--- src/rtl/coin_pkg.sv ---
// Shared types for the coin acceptor: token encoding, debounce states, queue depth.
package coin_pkg;
    localparam int FIFO_DEPTH = 4;

    typedef logic tok_t;
    localparam tok_t TOK_HALF = 1'b0;
    localparam tok_t TOK_ONE  = 1'b1;

    typedef enum logic [1:0] {LOW, QUAL_HIGH, HIGH, QUAL_LOW} db_state_t;
endpackage

--- src/rtl/coin_acceptor_if.sv ---
// Sensor inputs, control, and coin pulses of the coin acceptor.
// COIN_TOTAL_EN adds the credit_total signal.
interface coin_acceptor_if;
    logic       coin_half_raw;
    logic       coin_one_raw;
    logic       accept_en;
    logic       hold;
    logic       half;
    logic       one;
    logic       reject;
    logic [2:0] fifo_level;
`ifdef COIN_TOTAL_EN
    logic [7:0] credit_total;

    modport master (output coin_half_raw, coin_one_raw, accept_en, hold,
                    input  half, one, reject, fifo_level, credit_total);
    modport slave  (input  coin_half_raw, coin_one_raw, accept_en, hold,
                    output half, one, reject, fifo_level, credit_total);
`else
    modport master (output coin_half_raw, coin_one_raw, accept_en, hold,
                    input  half, one, reject, fifo_level);
    modport slave  (input  coin_half_raw, coin_one_raw, accept_en, hold,
                    output half, one, reject, fifo_level);
`endif
endinterface

--- src/rtl/coin_debounce.sv ---
// One sensor channel: 2-flop synchroniser, debounce FSM, single-cycle event on a
// qualified rising level.
module coin_debounce
    import coin_pkg::*;
#(
    parameter int DEBOUNCE_CYCLES = 16,
    parameter int DB_W            = 8
) (
    input  logic clk,
    input  logic reset,
    input  logic raw,
    output logic coin_ev
);
    // The cycle that enters a QUAL state already counts as the first stable sample.
    localparam logic [DB_W-1:0] CNT_LAST = DB_W'(DEBOUNCE_CYCLES - 1);

    logic [1:0]      sync;
    logic            s;
    db_state_t       state;
    logic [DB_W-1:0] cnt;

    assign s = sync[1];

    always_ff @(posedge clk or negedge reset) begin
        if (!reset) sync <= '0;
        else        sync <= {sync[0], raw};
    end

    always_ff @(posedge clk or negedge reset) begin
        if (!reset) begin
            state   <= LOW;
            cnt     <= '0;
            coin_ev <= 1'b0;
        end else begin
            coin_ev <= 1'b0;
            case (state)
                LOW: if (s) begin
                    state <= QUAL_HIGH;
                    cnt   <= DB_W'(1);
                end
                QUAL_HIGH: begin
                    if (!s) state <= LOW;
                    else if (cnt == CNT_LAST) begin
                        state   <= HIGH;
                        coin_ev <= 1'b1;
                    end else cnt <= cnt + 1'b1;
                end
                HIGH: if (!s) begin
                    state <= QUAL_LOW;
                    cnt   <= DB_W'(1);
                end
                QUAL_LOW: begin
                    if (s) state <= HIGH;
                    else if (cnt == CNT_LAST) state <= LOW;
                    else cnt <= cnt + 1'b1;
                end
                default: state <= LOW;
            endcase
        end
    end
endmodule

--- src/rtl/coin_acceptor.sv ---
// Coin acceptor top: two debounced sensors feed a 4-token FIFO popped into
// half/one pulses. Optional COIN_TOTAL_EN adds a saturating credit_total.
module coin_acceptor
    import coin_pkg::*;
#(
    parameter int DEBOUNCE_CYCLES = 16,
    parameter int DB_W            = 8
) (
    input  logic            clk,
    input  logic            reset,
    coin_acceptor_if.slave  bus
);
    localparam logic [2:0] FULL = 3'(FIFO_DEPTH);

    logic                  ev_half, ev_one;
    logic                  pend_one;
    logic [FIFO_DEPTH-1:0] fifo;
    logic [1:0]            wr_ptr, rd_ptr;
    logic [2:0]            level;
    logic                  half_q, one_q, reject_q;
    logic                  push_vld, pop, accept;
    tok_t                  push_tok;

    coin_debounce #(.DEBOUNCE_CYCLES(DEBOUNCE_CYCLES), .DB_W(DB_W)) u_db_half (
        .clk(clk), .reset(reset), .raw(bus.coin_half_raw), .coin_ev(ev_half));
    coin_debounce #(.DEBOUNCE_CYCLES(DEBOUNCE_CYCLES), .DB_W(DB_W)) u_db_one (
        .clk(clk), .reset(reset), .raw(bus.coin_one_raw), .coin_ev(ev_one));

    // A deferred one-coin wins the push slot; otherwise half beats one.
    always_comb begin
        push_vld = pend_one | ev_half | ev_one;
        push_tok = (pend_one || !ev_half) ? TOK_ONE : TOK_HALF;
        pop      = (level != 3'd0) && !bus.hold;
        accept   = push_vld && bus.accept_en && (level != FULL || pop);
    end

    always_ff @(posedge clk or negedge reset) begin
        if (!reset) begin
            pend_one <= 1'b0;
            fifo     <= '0;
            wr_ptr   <= '0;
            rd_ptr   <= '0;
            level    <= '0;
            half_q   <= 1'b0;
            one_q    <= 1'b0;
            reject_q <= 1'b0;
        end else begin
            pend_one <= !pend_one && ev_half && ev_one;
            if (accept) begin
                fifo[wr_ptr] <= push_tok;
                wr_ptr       <= wr_ptr + 2'd1;
            end
            if (pop) rd_ptr <= rd_ptr + 2'd1;
            level    <= level + 3'(accept) - 3'(pop);
            half_q   <= pop && (fifo[rd_ptr] == TOK_HALF);
            one_q    <= pop && (fifo[rd_ptr] == TOK_ONE);
            reject_q <= push_vld && !accept;
        end
    end

    assign bus.half       = half_q;
    assign bus.one        = one_q;
    assign bus.reject     = reject_q;
    assign bus.fifo_level = level;

`ifdef COIN_TOTAL_EN
    logic [7:0] credit;
    logic [8:0] credit_sum;

    assign credit_sum = {1'b0, credit} + ((push_tok == TOK_ONE) ? 9'd2 : 9'd1);

    always_ff @(posedge clk or negedge reset) begin
        if (!reset)      credit <= '0;
        else if (accept) credit <= credit_sum[8] ? 8'd255 : credit_sum[7:0];
    end

    assign bus.credit_total = credit;
`endif
endmodule
--- src/flat_wrapper.sv ---
// flat-port wrapper written by rule: the top's interface ports become plain ports
module coin_acceptor_flat import coin_pkg::*;
#(
    parameter int DEBOUNCE_CYCLES = 16,
    parameter int DB_W            = 8
)
  (clk, reset, bus_coin_half_raw, bus_coin_one_raw, bus_accept_en, bus_hold, bus_half, bus_one, bus_reject, bus_fifo_level);
  coin_acceptor_if bus_i ();
  input  logic clk;
  input  logic reset;
  input wire logic [$bits(bus_i.coin_half_raw)-1:0] bus_coin_half_raw;
  input wire logic [$bits(bus_i.coin_one_raw)-1:0] bus_coin_one_raw;
  input wire logic [$bits(bus_i.accept_en)-1:0] bus_accept_en;
  input wire logic [$bits(bus_i.hold)-1:0] bus_hold;
  output wire logic [$bits(bus_i.half)-1:0] bus_half;
  output wire logic [$bits(bus_i.one)-1:0] bus_one;
  output wire logic [$bits(bus_i.reject)-1:0] bus_reject;
  output wire logic [$bits(bus_i.fifo_level)-1:0] bus_fifo_level;
  assign bus_i.coin_half_raw = bus_coin_half_raw;
  assign bus_i.coin_one_raw = bus_coin_one_raw;
  assign bus_i.accept_en = bus_accept_en;
  assign bus_i.hold = bus_hold;
  assign bus_half = bus_i.half;
  assign bus_one = bus_i.one;
  assign bus_reject = bus_i.reject;
  assign bus_fifo_level = bus_i.fifo_level;
  coin_acceptor #(.DEBOUNCE_CYCLES(DEBOUNCE_CYCLES), .DB_W(DB_W)) u_core (.clk(clk), .reset(reset), .bus(bus_i));
endmodule
--- config.mk ---
export PLATFORM = asap7
export DESIGN_NAME = coin_acceptor_flat
export DESIGN_NICKNAME = d
export VERILOG_FILES = /design/src/rtl/coin_pkg.sv /design/src/rtl/coin_acceptor_if.sv /design/src/rtl/coin_debounce.sv /design/src/rtl/coin_acceptor.sv /design/src/flat_wrapper.sv
export SDC_FILE = /design/constraint.sdc
export NUM_CORES = 1
export LEC_CHECK = 0
export BUFFER_PORTS_ARGS = -buffer_cell BUFx2_ASAP7_75t_R
export CAP_MARGIN = 30
export CORE_ASPECT_RATIO = 2
export CORE_MARGIN = 1.2
export CORE_UTILIZATION = 45
export CORNER = BC
export CTS_BUF_LIST = BUFx8_ASAP7_75t_R
export DETAILED_ROUTE_END_ITERATION = 16
export GPL_TIMING_DRIVEN = 0
export SYNTH_ARGS = -nofsm -noshare
export SYNTH_HDL_FRONTEND = slang
export SYNTH_SLANG_ARGS = --single-unit
export TNS_END_PERCENT = 5
--- constraint.sdc ---
# times in ps, capacitances in fF
create_clock -name clk -period 260 [get_ports clk]
set_input_delay 13 -clock clk [delete_from_list [all_inputs] [get_ports clk]]
set_output_delay 13 -clock clk [all_outputs]
set_load 5 [all_outputs]
==> impl_summary.txt, run 1 <==
----------------------------------------------------
[Critical path]
  Arrival @ worst endpoint ... between 200 and 250 ps
  Most used cell, CP ... XNOR2x2_ASAP7_75t_R
  Buf/Inv on CP ... 0
  Delay-heaviest family, CP ... simple AND/OR/NAND/NOR gates
  Required time at the worst-slack endpoint ... 284 ps
  Category of the most critical setup path ... reg2reg
  Maximum net fanout on the critical path ... 6
  Startpoint kind of the worst setup timing path ... flip-flop
  Largest stage delay on the critical path ... approximately 54 ps
  Slowest cell on the critical path ... DFFASRHQNx1_ASAP7_75t_R
  Crit-path cells ... AND3x1, NOR2x1, AO21x1, NAND2x1, FAx1, XNOR2x2, XNOR2x2
  Endpoint type of the worst setup path ... flip-flop
  Critical path origin ... u_core.bus.fifo_level[0]
  Startpoint of the most critical register-to-register path ... u_core.bus.fifo_level[0]

[Floorplan]
  Die H ... approximately 14 µm
  Starting density of the core ... between 40% and 50%
  Std-Cell Rows ... roughly 40
  Number of ports placed on the die boundary ... 12
  Width of the die ... ~8.0 µm
  Core Box Area ... roughly 60 µm²
  Die Footprint ... between 100 and 150 µm²

[Final layout]
  Final Cell Area ... about 35 µm²
  Antenna diode count ... 0
  Area growth from synthesis to layout ... 22.4%
  Total number of nets in the final design ... 252
  Share of layout cells above drive strength 1 ... 21.7%
  Most frequent cells in the layout ... DFFASRHQNx1_ASAP7_75t_R, TIEHIx1_ASAP7_75t_R, INVx1_ASAP7_75t_R, BUFx2_ASAP7_75t_R, NAND2x1_ASAP7_75t_R

[STA]
  Count of endpoints failing setup in the final report ... 0
  Worst Hold Margin ... -3.38 ps
  Clock period minus final worst setup slack ... approximately 210 ps
  Total Neg Setup Slack ... 0 ps
  Measured slew at the worst slew-check pin ... approximately 140 ps
  Ratio of final minimum period to clock period ... 80.9%
  Fin Clk Skew ... 1.72 ps
  Count of pins over their slew limit ... 0
  Setup repair after global routing missed its margin ... false
  Slew Limit Headroom ... 55.5%
  Final Hold Violating Endpoints ... 9
  Achievable frequency ... roughly 4800 MHz

[Place]
  HPWL after detailed placement ... ~330 µm
  Port-buffer cells ... 11
  Placed inst area ... 33.5 µm²
  Placer Congestion ... ~0.45

[Synthesis]
  Synth area leaders ... DFFASRHQNx1_ASAP7_75t_R, AOI21x1_ASAP7_75t_R, OR4x1_ASAP7_75t_R, NAND2x1_ASAP7_75t_R, INVx1_ASAP7_75t_R
  Yosys top cell by area ... DFFASRHQNx1_ASAP7_75t_R
  Most common flop cell mapped by yosys ... DFFASRHQNx1_ASAP7_75t_R
  Post-Syn Instances ... 180
  Number of distinct library cells after synthesis ... 25
  Number of flip-flops and latches in the synthesized netlist ... 41
  Area share of the leading cell type in the synthesized netlist ... between 50 and 60%
  Count of synthesis-stage warnings from yosys ... 1
  Post-synthesis instance area ... 28.5 µm²
  Sequential element share of the synthesized area ... 54.5%
  Async S/R FF share, synth ... 100%
  Mean post-synth cell area ... between 0.15 and 0.2 µm²

[Clock tree]
  # Post-CTS Setup Buffers ... 0
  Hold Buf Count CTS ... 7
  Clock tree from TritonCTS ... done
  Worst-Skew Late Latency ... 36 ps
  Clock buffers created by TritonCTS ... 5
  Clock-pin transition on the worst setup and hold timing paths ... ~12 ps
  Deepest clock path buffer count ... 2
  Clock Sinks ... 41
  Clock H-tree levels ... 2
  # resized after CTS ... 0
  CTS Root Buffer Type ... BUFx8_ASAP7_75t_R

[Outcome]
  Violated checks ... hold timing
  Status ... finished, violations left

[Pwr]
  Standby leakage power ... about 0.015 µW
  Clk pwr share ... between 20 and 25%
  Switching share of total power ... 36.4%
  Logic gate share of total power ... 37.9%
  Total power density per cell area ... between 20,000 and 25,000 nW/µm²
  Internal power contribution ... 516 µW
  Power spent charging and discharging nets ... 296 µW
  Seq pwr share ... between 40% and 50%
  VDD IR-drop max ... around 12 mV

[Detailed routing]
  Via density ... 5.31
  First-pass iteration count of the detailed router ... 3
  Initial DRC Count ... 39
  Average wire per cell in the routed design ... between 1 and 1.5 µm
  Total via count after detailed routing ... roughly 1,700
  Number of routed nets with antenna violations ... 0
  Number of design rule violations left after detail routing ... 0
  Post-detailed-routing wire length ... 453 µm

[Job]
  Max Cap Viol ... 0

[Hold path]
  Worst min path class ... in2async

[Global route]
  Overall global routing resource usage ... under 10%
  Maximum number of pins on one net before global-route repair ... 42
  Via count of the first global-routing pass ... 1,796
  Grt ovf ... 0
  Wire length of the first global-routing pass ... 805 µm

----------------------------------------------------
==> worst paths after layout <==
path	slack (ps)	endpoint	cells past startpoint
hold / removal	-3	u_core.bus.half	1
max in group asynchronous	229	u_core.u_db_half.cnt[3]	1
hold reg to reg	32	u_core.u_db_half.sync[1]	1
min in group clk	4	u_core.bus.reject	3
setup reg to reg	50	u_core.bus.fifo_level[2]	7
setup / recovery	50	u_core.bus.fifo_level[2]	7
==> cell families (layout without fill, tap and decap cells) <==
group	count (synthesis)	count (layout)	synth area share [%]
simple gates	69	69	22.5
buf+inv	31	55	5.06
xor+xnor	9	9	5.16
flops	41	41	54.5
other cells	1	41	0.153
fa+ha+maj	1	1	0.715
compound gates	28	28	11.9
==> sequential cells by signal, summed over array words and instances (netlist names), 2 cells and up <==
| name | count |
|---|---|
| u_core.u_db_half.cnt | 8 |
| u_core.u_db_one.cnt | 8 |
| u_core.fifo | 4 |
| u_core.bus.fifo_level | 3 |
| u_core.rd_ptr | 2 |
| u_core.u_db_half.state | 2 |
| u_core.u_db_half.sync | 2 |
| u_core.u_db_one.state | 2 |
| u_core.u_db_one.sync | 2 |
| u_core.wr_ptr | 2 |
==> cells in the mapped netlist (5+ instances only) <==
cell / number
OA211x2_ASAP7_75t_R: 6
XNOR2x2_ASAP7_75t_R: 5
AND5x1_ASAP7_75t_R: 6
AOI21x1_ASAP7_75t_R: 12
OR4x1_ASAP7_75t_R: 13
OR3x1_ASAP7_75t_R: 10
AND3x1_ASAP7_75t_R: 11
NOR2x1_ASAP7_75t_R: 5
DFFASRHQNx1_ASAP7_75t_R: 41
INVx1_ASAP7_75t_R: 29
NAND2x1_ASAP7_75t_R: 15
AND2x2_ASAP7_75t_R: 6
==> layout make-up <==
class | count | area, µm²
sequential | 41 | 15.5
clock inverter | 1 | 0.0583
inverter | 29 | 1.27
timing repair buffer | 18 | 1.31
fill | 359 | 26.7
tie | 41 | 1.79
tap | 82 | 2.39
buffer | 2 | 0.175
clock buffer | 5 | 0.875
multi-input combinational | 107 | 11.5
==> power by group through the flow <==
stage	registers [µW]	clock network (µW)	logic, µW
floorplan	336	0	267
global placement	345	0	305
detailed placement	345	0	306
CTS	341	168	310
global route	346	174	322
finish	340	164	307
==> stage by stage <==
stage	std cells	setup WS (ps)	total power, µW	utilization (%)
2_1_floorplan	220	55.0	602	-
3_3_place_gp	313	49.6	649	54.4
3_5_place_dp	313	49.2	651	54.4
4_1_cts	326	48.2	818	56.7
5_1_grt	326	41.9	842	56.7
6_report	326	49.6	812	56.7
==> metal layers <==
metal	routed length (µm)	up-vias	GRT usage, %
M3	272	47	13.5
M5	19	0	2.64
M7	0	-	0
M4	21	17	1.68
M6	0	0	0
M2	140	975	9.63
M1	-	693	-
(Power assumes the default switching activity.)
==> run 2: changes to the inputs <==
Settings changed: ABC_AREA set to 1, PLACE_DENSITY set to 0.66.
Clock period 260 ps to 190 ps, I/O delays scaled along.
==> run 2 against run 1 <==
  * Highest routed layer unchanged
  * Register-to-register slack worse by 44 ps
  * Sequential cell count is the same
  * Setup slack got worse by 44 ps
  * The flow now finishes without violations
  * Sequential power down 5%
  * Global-route usage decreased by 0.45 points
  * Worst hold slack gained 9.0 ps
  * Combinational power rose by 16%
==> impl_summary.txt, run 2 <==
----------------------------------------------------
[Outcome]
  Status ... finished, final reports clean

[Detailed routing]
  Detail Route M3 WL ... ~270 µm
  M2 layer wirelength in the final routing ... slightly below 200 µm
  First-pass iteration count of the detailed router ... 2
  Highest signal layer in the routed design ... M5
  Number of design rule violations left after detail routing ... 0
  Detail Route M4 WL ... around 20 µm
  Initial DRC Count ... between 50 and 60
  Average wire per cell in the routed design ... 1.19 µm
  Total via count after detailed routing ... around 2,100
  Post-detailed-routing wire length ... just under 500 µm
  Number of routed nets with antenna violations ... 0
  Via density ... between 5 and 6

[STA]
  Final Hold Violating Endpoints ... 0
  Count of pins over their slew limit ... 0
  Measured slew at the worst slew-check pin ... 141 ps
  Achievable frequency ... 5430 MHz
  Total Neg Setup Slack ... 0 ps
  Clock period minus final worst setup slack ... 184 ps
  Ratio of final minimum period to clock period ... 96.9%
  Setup repair after global routing missed its margin ... false
  Slew Limit Headroom ... 56.0%
  Fin Clk Skew ... around 2.2 ps
  Count of endpoints failing setup in the final report ... 0

[Synthesis]
  Mean post-synth cell area ... ~0.15 µm²
  Number of distinct library cells after synthesis ... 28
  Most common flop cell mapped by yosys ... DFFASRHQNx1_ASAP7_75t_R
  Area share of the leading cell type in the synthesized netlist ... 43.5%
  Dominant combinational cell family by area after synthesis ... simple AND/OR/NAND/NOR gates
  Xor and xnor area share after synthesis ... under 10%
  Post-synthesis instance area ... about 36 µm²
  Adder-cell area share of the yosys netlist ... 0.571%
  Number of flip-flops and latches in the synthesized netlist ... between 40 and 50
  Async S/R FF share, synth ... between 90% and 100%
  Synth area leaders ... DFFASRHQNx1_ASAP7_75t_R, OAI21x1_ASAP7_75t_R, NAND2x1_ASAP7_75t_R, NOR2x1_ASAP7_75t_R, NAND3x1_ASAP7_75t_R
  Count of synthesis-stage warnings from yosys ... 1
  Basic-gate share of the synthesized area counting and, or, nand and nor cells ... around a quarter
  Fraction of the mapped netlist area in compound gates ... between 10% and 20%
  Cell with the most instances after synthesis ... DFFASRHQNx1_ASAP7_75t_R
  Post-Syn Instances ... about 250
  Top cells by count, synth ... DFFASRHQNx1_ASAP7_75t_R, INVx1_ASAP7_75t_R, NAND2x1_ASAP7_75t_R, OAI21x1_ASAP7_75t_R, NOR2x1_ASAP7_75t_R
  Yosys top cell by area ... DFFASRHQNx1_ASAP7_75t_R
  Sequential element share of the synthesized area ... 43.5%

[Floorplan]
  Number of ports placed on the die boundary ... 12
  Die H ... 15.0 µm
  Die Footprint ... roughly 130 µm²
  Core Box Area ... around 77 µm²
  Std-Cell Rows ... 46
  Width of the die ... roughly 8.7 µm
  Starting density of the core ... 46.4%

[Critical path]
  Delay-heaviest family, CP ... simple AND/OR/NAND/NOR gates
  Slack of the worst reg-to-reg path ... roughly 6 ps
  Buf/Inv on CP ... 2
  Crit-path cells ... BUFx3, NAND2x1, OAI21x1, NOR2x1, INVx1, OR2x2, FAx1, XNOR2x2
  Slowest cell on the critical path ... DFFASRHQNx1_ASAP7_75t_R
  Required time at the worst-slack endpoint ... about 210 ps
  Endpoint type of the worst setup path ... flip-flop
  R2r worst-path depth ... 8
  Largest stage delay on the critical path ... 43 ps
  Maximum net fanout on the critical path ... 3
  Category of the most critical setup path ... reg2reg
  Startpoint kind of the worst setup timing path ... flip-flop
  Number of stages on the worst setup path ... 8
  Arrival @ worst endpoint ... roughly 210 ps

[Final layout]
  Most frequent cells in the layout ... DFFASRHQNx1_ASAP7_75t_R, TIEHIx1_ASAP7_75t_R, INVx1_ASAP7_75t_R, NAND2x1_ASAP7_75t_R, OAI21x1_ASAP7_75t_R
  Combined area of the multi-input logic cells ... between 15 and 20 µm²
  Total number of nets in the final design ... between 300 and 400
  Antenna diode count ... 0
  Register Area ... roughly 16 µm²
  Finished Core Util ... ~56%
  Share of layout cells above drive strength 1 ... a little under a quarter
  Count of fill cells added during filler insertion ... about 410
  Area growth from synthesis to layout ... 21.6%
  Regs by FF count ... u_core.u_db_half.cnt x8, u_core.u_db_one.cnt x8, u_core.fifo x4

[Global route]
  Via count of the first global-routing pass ... approximately 2,100
  Wire length of the first global-routing pass ... approximately 900 µm
  Overall global routing resource usage ... between 5 and 6%
  Grt ovf ... 0
  Maximum number of pins on one net before global-route repair ... between 40 and 50

[Pwr]
  VDD IR-drop max ... between 5 and 6 mV
  Internal power contribution ... 609 µW
  Standby leakage power ... just over 0.02 µW
  Power spent charging and discharging nets ... about 330 µW
  Seq pwr share ... between 30% and 40%
  Logic gate share of total power ... approximately 38%
  Clk pwr share ... between 20% and 30%
  Total power density per cell area ... ~21,000 nW/µm²
  Switching share of total power ... around a third

[Job]
  Max Cap Viol ... 0

[Clock tree]
  Clock-pin transition on the worst setup and hold timing paths ... ~12 ps
  Clock tree from TritonCTS ... done
  # resized after CTS ... 0
  Clock H-tree levels ... 2
  CTS Root Buffer Type ... BUFx8_ASAP7_75t_R
  Clock buffers created by TritonCTS ... 5
  Deepest clock path buffer count ... 2
  Worst-Skew Late Latency ... ~37 ps
  Clock Sinks ... slightly above 40

[Hold path]
  Worst min path class ... in2async

[Place]
  Placer Congestion ... ~0.5
  HPWL after detailed placement ... approximately 360 µm
  Port-buffer cells ... 11

----------------------------------------------------
[run 2: layer usage]
metal	vias to the layer above	global-route usage, %
M7	-	0
M6	0	0
M5	0	1.80
M4	8	1.30
M3	46	10.8
M2	1210	11.5
M1	869	-
[run 2: final cells by class]
class                           instances  share of cell area, %
Buffer                                  6                   1.41
Clock buffer                            6                   2.41
Clock inverter                          2                  0.268
Inverter                               42                   4.46
Multi-Input combinational cell        155                   40.4
Sequential cell                        41                   35.7
Tap cell                               92                   6.17
Tie cell                               41                   4.12
Timing Repair Buffer                   28                   5.00
[run 2: worst paths after layout]
path | startpoint | end
max | u_core.bus.fifo_level[0] | u_core.bus.fifo_level[2]
min | reset | u_core.u_db_one.cnt[2]
max reg2reg | u_core.bus.fifo_level[0] | u_core.bus.fifo_level[2]
min reg2reg | u_core.u_db_half.sync[0] | u_core.u_db_half.sync[1]
max in group asynchronous | reset | u_core.wr_ptr[1]
min in group clk | bus_coin_half_raw | u_core.u_db_half.sync[0]
[run 2: timing repair]
item                                    CTS  global route
hold buffers                              8             0
pin swaps                                 1             5
setup buffers                             5             4
hold endpoints to repair                  8             0
endpoints found under the setup margin    2             1
[run 2: kinds of logic (layout without fill, tap and decap cells)]
logic type,after synthesis,count (layout)
AOI/OAI and AO/OA,50,50
xor gates and xnor gates,14,14
adders and majority gates,1,1
buffers and inverters,49,84
DFF,41,41
other,1,41
and+or+nand+nor,90,90
[run 2: stage by stage]
stage / setup slack, ps / cells / hold slack (ps) / total power [µW] / instance area, µm²
2_1_floorplan: -8.27 / 286 / -7.40 / 585 / 37.5
4_1_cts: -0.958 / 410 / 5.94 / 924 / 43.2
5_1_grt: 0.192 / 413 / 6.46 / 967 / 43.5
3_5_place_dp: -12.9 / 389 / 10.6 / 634 / 41.0
3_3_place_gp: -11.7 / 389 / 10.7 / 629 / 41.0
6_report: 5.98 / 413 / 5.63 / 935 / 43.5
[run 2: power groups by stage]
stage	combinational, µW	sequential (µW)	clock [µW]
after floorplan	255	331	0
after global placement	294	335	0
after detailed placement	298	336	0
after CTS	337	326	262
after global routing	370	327	270
final	355	323	257
==> run 3: changes to the inputs <==
--- a/config.mk
+++ b/config.mk
@@ -7,5 +7,5 @@
 export LEC_CHECK = 0
 export ABC_AREA = 1
-export BUFFER_PORTS_ARGS = -buffer_cell BUFx2_ASAP7_75t_R
+export BUFFER_PORTS_ARGS = -buffer_cell BUFx4_ASAP7_75t_R
 export CAP_MARGIN = 30
 export CORE_ASPECT_RATIO = 2
==> constraint.sdc (replaced) <==
# times in ps, capacitances in fF
create_clock -name clk -period 190 [get_ports clk]
set_input_delay 9.5 -clock clk [delete_from_list [all_inputs] [get_ports clk]]
set_output_delay 9.5 -clock clk [all_outputs]
set_load 2 [all_outputs]
==> run 3 against run 2 <==
  * Via count rose by 2.3%
  * Non-clock buffer count rose by 3
  * Die area did not move
  * Setup slack got worse by 1.5 ps
  * Critical path type unchanged
  * Utilization rose by 0.70 points
  * Worst hold slack got worse by 0.96 ps
  * Critical path depth did not move
  * Cell count rose by 0.73%
  * Clock-buffer cell count did not move
  * Clock skew fell by 0.37 ps
  * Wire length rose by 3.9%
==> impl_summary.txt, run 3 (synthesis gave the netlist of run 2 again) <==
----------------------------------------------------
[Outcome]
  Status ... finished, final reports clean

[Floorplan]
  Die H ... roughly 15 µm
  Width of the die ... roughly 8.7 µm
  Std-Cell Rows ... between 40 and 50
  Core Box Area ... around 77 µm²
  Starting density of the core ... 46.4%
  Number of ports placed on the die boundary ... 12
  Die Footprint ... between 100 and 150 µm²

[Clock tree]
  Worst-Skew Late Latency ... ~37 ps
  Deepest clock path buffer count ... 2
  Clock H-tree levels ... 2
  CTS Root Buffer Type ... BUFx8_ASAP7_75t_R
  Clock tree from TritonCTS ... done
  Clock-pin transition on the worst setup and hold timing paths ... approximately 12 ps
  Clock Sinks ... around 40
  Clock buffers created by TritonCTS ... 5

[Final layout]
  Finished Core Util ... a little under three fifths
  Total number of nets in the final design ... 330
  Post-Layout Cell Count ... roughly 420
  Register Area ... between 15 and 20 µm²
  Area growth from synthesis to layout ... 23.1%
  Combined area of the multi-input logic cells ... 17.6 µm²
  Regs by FF count ... u_core.u_db_half.cnt x8, u_core.u_db_one.cnt x8, u_core.fifo x4
  Share of layout cells above drive strength 1 ... 24.4%
  Count of fill cells added during filler insertion ... ~420
  Antenna diode count ... 0
  Most frequent cells in the layout ... DFFASRHQNx1_ASAP7_75t_R, TIEHIx1_ASAP7_75t_R, INVx1_ASAP7_75t_R, NAND2x1_ASAP7_75t_R, OAI21x1_ASAP7_75t_R

[Critical path]
  Endpoint type of the worst setup path ... flip-flop
  Slack of the worst reg-to-reg path ... 4 ps
  Buf/Inv on CP ... 2
  End of the worst register-to-register path ... u_core.bus.fifo_level[2]
  R2r worst-path depth ... 8
  Slowest cell on the critical path ... DFFASRHQNx1_ASAP7_75t_R
  Crit-path cells ... BUFx3, NAND2x1, OAI21x1, NOR2x1, INVx1, OR2x2, FAx1, XNOR2x2
  Startpoint kind of the worst setup timing path ... flip-flop
  Arrival @ worst endpoint ... approximately 210 ps
  Required time at the worst-slack endpoint ... roughly 210 ps
  Category of the most critical setup path ... reg2reg
  Startpoint of the most critical register-to-register path ... u_core.bus.fifo_level[0]
  Largest stage delay on the critical path ... about 42 ps
  Maximum net fanout on the critical path ... 3
  Delay-heaviest family, CP ... simple AND/OR/NAND/NOR gates

[Detailed routing]
  Post-detailed-routing wire length ... 512 µm
  Number of routed nets with antenna violations ... 0
  Detail Route M3 WL ... 275 µm
  M2 layer wirelength in the final routing ... between 150 and 200 µm
  Detail Route M4 WL ... between 20 and 30 µm
  First-pass iteration count of the detailed router ... 2
  Total via count after detailed routing ... approximately 2,200
  Via density ... 5.25
  Average wire per cell in the routed design ... between 1 and 1.5 µm
  Initial DRC Count ... 7
  Number of design rule violations left after detail routing ... 0

[Global route]
  Wire length of the first global-routing pass ... roughly 900 µm
  Maximum number of pins on one net before global-route repair ... 30
  Overall global routing resource usage ... around 5.3%
  Via count of the first global-routing pass ... 2,115
  Grt ovf ... 0

[Place]
  Placer Congestion ... 0.489
  HPWL after detailed placement ... 365 µm
  Port-buffer cells ... 11
  Number of placed instances with taps included ... slightly below 400

[Pwr]
  Clk pwr share ... approximately 28%
  Internal power contribution ... around 600 µW
  Standby leakage power ... roughly 0.021 µW
  Logic gate share of total power ... about 37%
  Total power density per cell area ... about 21,000 nW/µm²
  Switching share of total power ... between 30% and 40%
  Seq pwr share ... 34.9%
  Power spent charging and discharging nets ... between 300 and 400 µW
  VDD IR-drop max ... 7.27 mV

[STA]
  Ratio of final minimum period to clock period ... between 90% and 100%
  Fin Clk Skew ... between 1.5 and 2 ps
  Count of endpoints failing setup in the final report ... 0
  Measured slew at the worst slew-check pin ... 68.9 ps
  Achievable frequency ... ~5400 MHz
  Final Hold Violating Endpoints ... 0
  Setup repair after global routing missed its margin ... true
  Clock period minus final worst setup slack ... 186 ps
  Count of pins over their slew limit ... 0
  Slew Limit Headroom ... ~78%

[Job]
  Max Cap Viol ... 0

[Hold path]
  Worst min path class ... in2async

----------------------------------------------------
## run 3: cell count changes in the layout (fill, tap and decap cells not counted)
cell	delta
INVx1_ASAP7_75t_R	+1
BUFx3_ASAP7_75t_R	+1
INVx2_ASAP7_75t_R	-1
BUFx2_ASAP7_75t_R	-9
BUFx4_ASAP7_75t_R	+11
## run 3: how the worst max path moves through the flow
stage	startpoint	to	slack (ps)	depth (start not counted)
after floorplan	u_core.bus.fifo_level[1]	u_core.bus.fifo_level[2]	-6	7
after global placement	u_core.bus.fifo_level[1]	u_core.bus.fifo_level[2]	-11	7
after detailed placement	u_core.bus.fifo_level[2]	u_core.bus.fifo_level[2]	-12	8
after CTS	u_core.bus.fifo_level[1]	u_core.bus.fifo_level[2]	0.06	7
after global routing	u_core.bus.fifo_level[2]	u_core.bus.fifo_level[2]	-0.9	8
final	u_core.bus.fifo_level[0]	u_core.bus.fifo_level[2]	4	8
## run 3: layout make-up
cell class,count,share of cell area (%)
Multi-Input combinational cell,155,39.9
Sequential cell,41,35.3
Timing Repair Buffer,31,6.19
Tap cell,92,6.09
Inverter,42,4.37
Tie cell,41,4.07
Clock buffer,6,2.38
Buffer,6,1.39
Clock inverter,2,0.265
## run 3: repair_timing
action,in CTS,in global routing
hold endpoints to repair,44,0
resized for setup,0,0
hold buffers,10,0
pin swaps,1,5
setup buffers,7,3
setup endpoints to repair,2,2
## run 3: tightest hold or removal path, cell delays in order
cell and delay, ps:
BUFx2_ASAP7_75t_R 10, BUFx2_ASAP7_75t_R 11, BUFx4_ASAP7_75t_R 27
## run 3: power by group through the flow
| stage | registers (µW) | clock network [µW] | logic (µW) |
|---|---|---|---|
| floorplan | 330 | 0 | 233 |
| global placement | 334 | 0 | 286 |
| CTS | 322 | 264 | 338 |
| detailed placement | 334 | 0 | 290 |
| global route | 324 | 273 | 358 |
| finish | 321 | 257 | 343 |
## run 3: per-stage QoR
| stage | TNS, ps | instance area [µm²] | total power [µW] | hold slack (ps) | setup WS [ps] |
|---|---|---|---|---|---|
| floorplan | -5.53 | 37.5 | 563 | -7.40 | -5.53 |
| global placement | -13.2 | 41.3 | 619 | 15.8 | -10.9 |
| detailed placement | -16.7 | 41.3 | 624 | 15.8 | -12.0 |
| CTS | 0 | 43.8 | 923 | 4.68 | 0.0637 |
| global route | -0.874 | 44.0 | 955 | 4.96 | -0.874 |
| finish | 0 | 44.0 | 922 | 4.67 | 4.48 |
## run 3: per-layer routing
metal	global-route usage [%]	share of wire [%]	vias up
M6	0	0	0
M5	1.99	2.1	0
M4	1.52	5.5	8
M2	10.7	38	1237
M1	-	-	875
M3	11.4	54	62
M7	0	0	-
